### src/rtl/seg_scan_decoder.sv
// rtl/seg_scan_decoder.sv - Samples a multiplexed 7-segment display bus and decodes complete 4-digit frames.
module seg_scan_decoder #(
   parameter int STABLE_CYCLES = 4
) (
   input  logic        clk,
   input  logic        rst,
   input  logic [3:0]  AN,
   input  logic [7:0]  seg,
   output logic [15:0] value,
   output logic [3:0]  blank_mask,
   output logic [3:0]  dp_mask,
   output logic        valid,
   output logic        err
);
   localparam int            CW         = $clog2(STABLE_CYCLES + 1);
   localparam logic [CW-1:0] CNT_MAX    = CW'(STABLE_CYCLES);
   localparam logic [CW-1:0] CNT_SAMPLE = CW'(STABLE_CYCLES - 1);

   typedef enum logic {SYNC, COLLECT} state_t;
   state_t state, state_n;

   logic [3:0]    an_q;
   logic [7:0]    seg_q;
   logic [CW-1:0] cnt;
   logic          sample, gap, multi, glyph_ok, blank, dp;
   logic [1:0]    idx;
   logic [3:0]    nib;
   logic [3:0]    seen, seen_n;
   logic [15:0]   sh_val, sh_val_n;
   logic [3:0]    sh_blk, sh_blk_n, sh_dp, sh_dp_n;
   logic          wr, pub, err_n;

   // Stability counter saturates so each dwell yields exactly one sample cycle.
   always_ff @(posedge clk) begin
      if (rst) begin
         an_q  <= 4'hF;
         seg_q <= 8'hFF;
         cnt   <= '0;
      end else begin
         an_q  <= AN;
         seg_q <= seg;
         if ({AN, seg} != {an_q, seg_q})
            cnt <= '0;
         else if (cnt != CNT_MAX)
            cnt <= cnt + 1'b1;
      end
   end

   assign sample = (cnt == CNT_SAMPLE);
   assign dp     = ~seg_q[7];

   always_comb begin
      glyph_ok = 1'b1;
      blank    = 1'b0;
      nib      = 4'h0;
      case (~seg_q[6:0])
         7'h3F: nib = 4'h0;
         7'h06: nib = 4'h1;
         7'h5B: nib = 4'h2;
         7'h4F: nib = 4'h3;
         7'h66: nib = 4'h4;
         7'h6D: nib = 4'h5;
         7'h7D: nib = 4'h6;
         7'h07: nib = 4'h7;
         7'h7F: nib = 4'h8;
         7'h6F: nib = 4'h9;
         7'h77: nib = 4'hA;
         7'h7C: nib = 4'hB;
         7'h39: nib = 4'hC;
         7'h5E: nib = 4'hD;
         7'h79: nib = 4'hE;
         7'h71: nib = 4'hF;
         7'h00: blank = 1'b1;
         default: glyph_ok = 1'b0;
      endcase
   end

   always_comb begin
      gap   = 1'b0;
      multi = 1'b0;
      idx   = 2'd0;
      case (an_q)
         4'b1111: gap = 1'b1;
         4'b1110: idx = 2'd0;
         4'b1101: idx = 2'd1;
         4'b1011: idx = 2'd2;
         4'b0111: idx = 2'd3;
         default: multi = 1'b1;
      endcase
   end

   always_ff @(posedge clk) begin
      if (rst)
         state <= SYNC;
      else
         state <= state_n;
   end

   always_comb begin
      state_n = state;
      if (sample && !gap && !multi) begin
         if (!glyph_ok)
            state_n = SYNC;
         else if (state == SYNC && idx == 2'd0)
            state_n = COLLECT;
      end
   end

   // Seen is always zero while in SYNC, so the OR also covers the first digit-0 write.
   always_comb begin
      wr     = 1'b0;
      err_n  = 1'b0;
      seen_n = seen;
      if (sample && !gap) begin
         if (multi || !glyph_ok) begin
            err_n  = 1'b1;
            seen_n = 4'h0;
         end else if (state == COLLECT || idx == 2'd0) begin
            wr     = 1'b1;
            seen_n = seen | (4'b0001 << idx);
         end
      end
      pub = wr && (seen_n == 4'hF);
      if (pub)
         seen_n = 4'h0;
      sh_val_n = sh_val;
      sh_blk_n = sh_blk;
      sh_dp_n  = sh_dp;
      if (wr) begin
         sh_val_n[{idx, 2'b00} +: 4] = nib;
         sh_blk_n[idx]               = blank;
         sh_dp_n[idx]                = dp;
      end
   end

   always_ff @(posedge clk) begin
      if (rst) begin
         seen       <= 4'h0;
         sh_val     <= 16'h0000;
         sh_blk     <= 4'h0;
         sh_dp      <= 4'h0;
         value      <= 16'h0000;
         blank_mask <= 4'h0;
         dp_mask    <= 4'h0;
         valid      <= 1'b0;
         err        <= 1'b0;
      end else begin
         seen   <= seen_n;
         sh_val <= sh_val_n;
         sh_blk <= sh_blk_n;
         sh_dp  <= sh_dp_n;
         valid  <= pub;
         err    <= err_n;
         if (pub) begin
            value      <= sh_val_n;
            blank_mask <= sh_blk_n;
            dp_mask    <= sh_dp_n;
         end
      end
   end
endmodule

### config.mk
export PLATFORM = asap7
export DESIGN_NAME = seg_scan_decoder
export DESIGN_NICKNAME = d
export VERILOG_FILES = /design/src/rtl/seg_scan_decoder.sv
export SDC_FILE = /design/constraint.sdc
export NUM_CORES = 1
export LEC_CHECK = 0
export BUFFER_PORTS_ARGS = -buffer_cell BUFx2_ASAP7_75t_R
export CAP_MARGIN = 0
export CORE_MARGIN = 2.5
export CORE_UTILIZATION = 42
export CORNER = TC
export CTS_BUF_LIST = BUFx4_ASAP7_75t_R
export CTS_CLUSTER_DIAMETER = 30
export DETAILED_ROUTE_END_ITERATION = 8
export PLACE_DENSITY = 0.64
export SLEW_MARGIN = 40
export SYNTH_ARGS = -nofsm -noshare
export SYNTH_HDL_FRONTEND = slang
export SYNTH_SLANG_ARGS = --single-unit
export TNS_END_PERCENT = 10
### constraint.sdc
# times in ps, capacitances in fF
create_clock -name clk -period 919 [get_ports clk]
set_input_delay 275.7 -clock clk [delete_from_list [all_inputs] [get_ports clk]]
set_output_delay 275.7 -clock clk [all_outputs]
set_load 1 [all_outputs]
# [Word level (Yosys, flattened, before mapping)]
# Index checks and enable logic that the tools add are counted.
[totals] regBits=70 mem_bits_ro=0 elab_cells=91 output_inout_bits=26 latch_bits=0 ram_bits=0 mem_count=0 input_bits=14
[classes] n_eq_ne=26 mul=0 n_reduce_logical=17 bitwise_logic=5 order_cmp=2 shifts=3 add_sub_neg=2 muxes=23 n_div=0
[ops] cell="7-bit == test, second input constant" n=12
[ops] cell="4-bit case mux with 15 select lines" n=1
[ops] cell="4-bit == test, second input constant" n=5
[ops] cell="4-bit 2-to-1 mux" n=5
[ops] cell="17-bit OR reduction" n=1
[ops] cell="16-bit bitwise mux" n=1
[ops] cell="16-bit 2-to-1 mux" n=1
[ops] cell="4-bit by 6-bit variable shift with 16-bit output, first input constant" n=1
[ops] cell="4-bit by 6-bit variable part select with 16-bit output" n=1
[ops] cell="7-bit by 3-bit == test with 1-bit output, second input constant" n=2
[ops] cell="7-bit by 6-bit == test with 1-bit output, second input constant" n=2
[ops] cell="12-bit inequality test" n=1
[ops] cell="1-bit 2-to-1 mux" n=11
[ops] cell="4-bit bitwise mux" n=2
[ops] cell="7-bit logical NOT" n=1
[ops] cell="7-bit inverter" n=1
[ops] cell="4-bit negator with 6-bit output" n=1
[ops] cell="2-bit case mux with 3 select lines" n=1
[ops] cell="2-bit OR reduction" n=3
[ops] cell="1-bit logical AND" n=5
[ops] cell="5-bit OR reduction" n=1
[ops] cell="4-bit by 3-bit == test with 1-bit output, second input constant" n=1
[ops] cell="4-bit OR" n=1
[ops] cell="1-bit by 2-bit left shift with 4-bit output, first input constant" n=1
[ops] cell="12 further kinds" n=16

# [Logic depth before layout (Yosys ltp)]
[depth] depth_word=11 mapped_depth=10

# [Worst setup path after synthesis]
# Ideal clock, no wire load.
[synth_timing] path_type="in2reg" start="in seg[6]" end="reg cnt[0]" setup_time_ps=20.2 required_ps=898.8 setup_slack_ps=462.8 n_path_buf=0 cell_stages=5 t_arrival_ps=436.1 path_cell_list="XOR2x2 -> AND4x1 -> AND4x1 -> AND5x1 -> OA211x2"
[synth_via] elab_chain_len=2
[synth_rtl] item="start, declared" line_no="8" rtl="input logic [7:0] seg,"
[synth_rtl] item="12-bit inequality test" line_no="42" rtl="if ({AN, seg} != {an_q, seg_q})"
[synth_rtl] item="2-bit OR reduction (no source line)"
[synth_rtl] item="end signal, assigned" line_no="45" rtl="cnt <= cnt + 1'b1;"
[synth_rtl] item="end, declared" line_no="24" rtl="logic [CW-1:0] cnt;"
# No other way between the ends.
# A chain may end at the register's enable or synchronous reset.

# [Final worst setup path]
[layout_timing] start="reg seg_q[2]" end="reg value[10]"
[layout_via] elab_chain_len=10 word_cells_on_any_way=32 classes_between="17 x eq/ne; 1 x shift; 8 x mux; 1 x bitwise; 5 x reduce/logical"
[layout_rtl] item="start, declared" line_no="23" rtl="logic [7:0] seg_q;"
[layout_rtl] item="start signal, assigned" line_no="41" rtl="seg_q <= seg;"
[layout_rtl] item="7-bit inverter (*)" line_no="56" rtl="case (~seg_q[6:0])"
[layout_rtl] item="7-bit == test, or another cell as far along" line_no="56"
[layout_rtl] item="17-bit OR reduction (no source line)"
[layout_rtl] item="1-bit 2-to-1 mux" line_no="56"
[layout_rtl] item="1-bit logical NOT" line_no="115" rtl="if (multi || !glyph_ok) begin"
[layout_rtl] item="1-bit logical OR" line_no="115"
[layout_rtl] item="4-bit 2-to-1 mux" line_no="115"
[layout_rtl] item="4-bit 2-to-1 mux" line_no="114" rtl="if (sample && !gap) begin"
[layout_rtl] item="4-bit == test" line_no="123" rtl="pub = wr && (seen_n == 4'hF);"
[layout_rtl] item="1-bit logical AND" line_no="123"
[layout_rtl] item="end signal, assigned" line_no="155" rtl="value <= sh_val_n;"
[layout_rtl] item="end, declared" line_no="9" rtl="output logic [15:0] value,"
# Mark *: on every way between the ends. The rest lies on a longest branch, timed or not.

==> results.toml <==
[sta]
finalCritPeriodShare = 0.5218
slew_headroom = 0.5923
tightest_slew_ps = 130.5
finalSetupTns_ps = 0
clock.fmax_mhz = 2086
final-setup-viol-count = 0
finClkSkew_ps = 3.608
period_minus_slack_ps = 479.5
rsz0062_at_grt = "no"
finalHoldViolCount = 0
slew_violations = 0

[worst_setup_path]
cp-start-kind = "flop"
critPathMaxFanout = 17
regToRegSetupSlack_ps = 440
worstReg2RegEnd = "value[10]"
rr_worst_depth = 9
required_ps = 967
cp_data_arrival_time_ps = 528
critPathKind = "flop to flop"
endpoint_kind = "flop"
timing.rr.start = "seg_q[2]"

[power_and_ir_drop]
totalPowerFinal_w = 0.0001656
p_sw_w = 0.00004723
p_leak_nw = 47.62
pwr-share-clk = 0.362
netSwitchingFraction = 0.2851
combPwrFrac = 0.078
p_per_area_mw_per_mm2 = 3039
p_int_w = 0.0001184
p_seq_frac = 0.560
max-vdd-ir-drop_v = 0.001360

[synth]
synth_top_area_share = 0.4152
syn-num-nets = 379
ys_ff_latch = 70
synthTopCellsByArea = "DFFHQNx1, OAI22x1, NOR2x1, INVx1, XOR2x2"
synth.most_common_cell = "DFFHQNx1"
synth_area_um2 = 49.16
synth_ff_type = "DFFHQNx1"
ys_seq_area_frac = 0.4152
async_flop_share = 0
synth_commonest_cells = "DFFHQNx1, INVx1, NOR2x1, OAI22x1, AO21x1"
synthDistinctLibCells = 37
ys.warnings.count = 1
postSynthCellCount = 365
synth_area_leader_cell = "DFFHQNx1"
syn_avg_cell_area_um2 = 0.1347

[detailed_routing]
first_pass_iters = 3
post_drt_via_cell_ratio = 6.711
drt-initial-drc-count = 37
routedWlPerCell_um = 1.870
routed-via-count = 3201
detail-route-antenna-nets = 0
drc = 0
wirelength_um = 892

[grt]
grt_overflow_total = 0
grt_pass1_wl_mm = 1.427
grt_use_total = 0.04333
first_global_vias = 2876
grt_max_degree = 42

[die]
placementRows = 39
die_w_um = 15.82
core-area_um2 = 113.2
die_h_um = 15.82
dieArea_um2 = 250.2
ios = 40
initial_core_util = 0.4345

[hold_path]
holdPathEnd = "blank_mask[2]"
hold_depth = 1
hp-class = "flop to flop"
holdCritStartpoint = "blank_mask[2]"

[clocking]
cts_buffers = 9
clk_pin_slew_ps = 27
htreeDepth = 3
clockRootBuffer = "BUFx4"
cts_tree = "done"
cts.sinks = 70
clock_path_buffers = 2
cts_hold_buf = 0
insertion_delay_ps = 63
cts_resized = 0
cts_setup_buffers = 0

[layout]
diodes = 0
final_cells = 477
layout-drive-gt1-share = 0.3083
area_growth_pct = 10.85
num-nets-final = 408

[placed_design]
dp_hpwl_um = 681.4
dp.cells = 459
globalplace.congestion = 0.5302
port_buffers = 39

[flow_run]
maxCapViolCount = 0

[status]
outcome = "finished clean"
==> worst max path at each step <==
stage | start | to | slack [ps] | depth (start not counted)
finish | seg_q[2] | value[10] | 440 | 9
global route | seg_q[2] | value[10] | 424 | 9
CTS | rst | value[10] | 429 | 5
detailed placement | rst | dp_mask[2] | 364 | 5
global placement | rst | dp_mask[2] | 357 | 3
floorplan | seg[6] | cnt[0] | 463 | 5
==> per-layer routing <==
| layer | global-route usage | wire (um) | up-vias |
|---|---|---|---|
| M6 | 0 | 0 | 0 |
| M4 | 0.02431 | 85 | 22 |
| M5 | 0.009160 | 17 | 0 |
| M3 | 0.07924 | 412 | 138 |
| M1 | - | - | 1316 |
| M2 | 0.09924 | 376 | 1725 |
| M7 | 0 | 0 | - |
==> registers in the layout, indices dropped and copies added (netlist names) <==
name and cells:
valid 1, an_q 4, sh_blk 4, sh_val 16, dp_mask 4, sh_dp 4
seen 4, blank_mask 4, seg_q 8, cnt 3, state 1, value 16
err 1
==> worst max-delay path: stages (launching register included) <==
cell,delay (ps)
DFFHQNx1,110
XNOR2x2,53
OR5x1,52
AND5x1,30
AND4x2,23
AND2x2,36
OR5x1,75
BUFx6f,36
BUFx4f,27
OAI22x1,16
==> per-stage QoR <==
step	utilization	area (um^2)	setup WS [ps]	hold WS, ps
5_1_grt	0.4816	54.50	424.3	52.33
4_1_cts	0.4783	54.12	429.0	52.25
3_5_place_dp	0.4604	52.09	363.9	52.57
3_3_place_gp	0.4581	51.83	356.6	52.29
6_report	0.4816	54.50	439.5	51.59
2_1_floorplan	-	49.16	462.8	50.55
==> cells in the final DEF (no fill, tap or decap), types with 2 or more instances in the layout <==
cell      count
AND3x1        9
OA21x2       16
XOR2x2       11
AND4x1        9
OR3x1        10
OR2x2        16
OR4x1         8
OAI22x1      24
AOI21x1       4
INVx1        48
AO21x1       19
AND5x1        4
AOI22x1       7
OA211x2       3
DFFHQNx1     70
INVx6         2
AO32x1        6
AO22x1        4
BUFx4         9
INVx3         2
NAND2x1       8
NOR3x1        2
INVx2         2
BUFx6f        2
NAND3x1       2
NOR2x1       33
AND2x2       10
BUFx2        39
OR5x1         6
==> cell families after synthesis <==
family                     share of synthesized area
AOI/OAI and AO/OA                             0.2165
xor gates and xnor gates                     0.03915
adders and majority gates                   0.002669
buffers and inverters                        0.09549
DFF                                           0.4152
and+or+nand+nor                               0.2310
==> final cells by class <==
class / count / area, um^2
clock buffers: 9 / 0.9185
multi-input cells: 220 / 24.06
fillers: 591 / 58.66
flip-flops and latches: 70 / 20.41
clock inverters: 7 / 1.108
well taps: 78 / 2.274
inverters: 49 / 2.158
repair buffers: 44 / 3.572
==> power groups by stage <==
stage | combinational [W] | clock, W | sequential [W]
after CTS | 0.0000125 | 0.0000600 | 0.0000928
after floorplan | 0.0000139 | 0 | 0.0000942
after global placement | 0.0000124 | 0 | 0.0000966
after detailed placement | 0.0000124 | 0 | 0.0000966
after global routing | 0.0000135 | 0.0000634 | 0.0000929
final | 0.0000129 | 0.0000600 | 0.0000927
No activity file was read; power rests on OpenSTA's default activity.
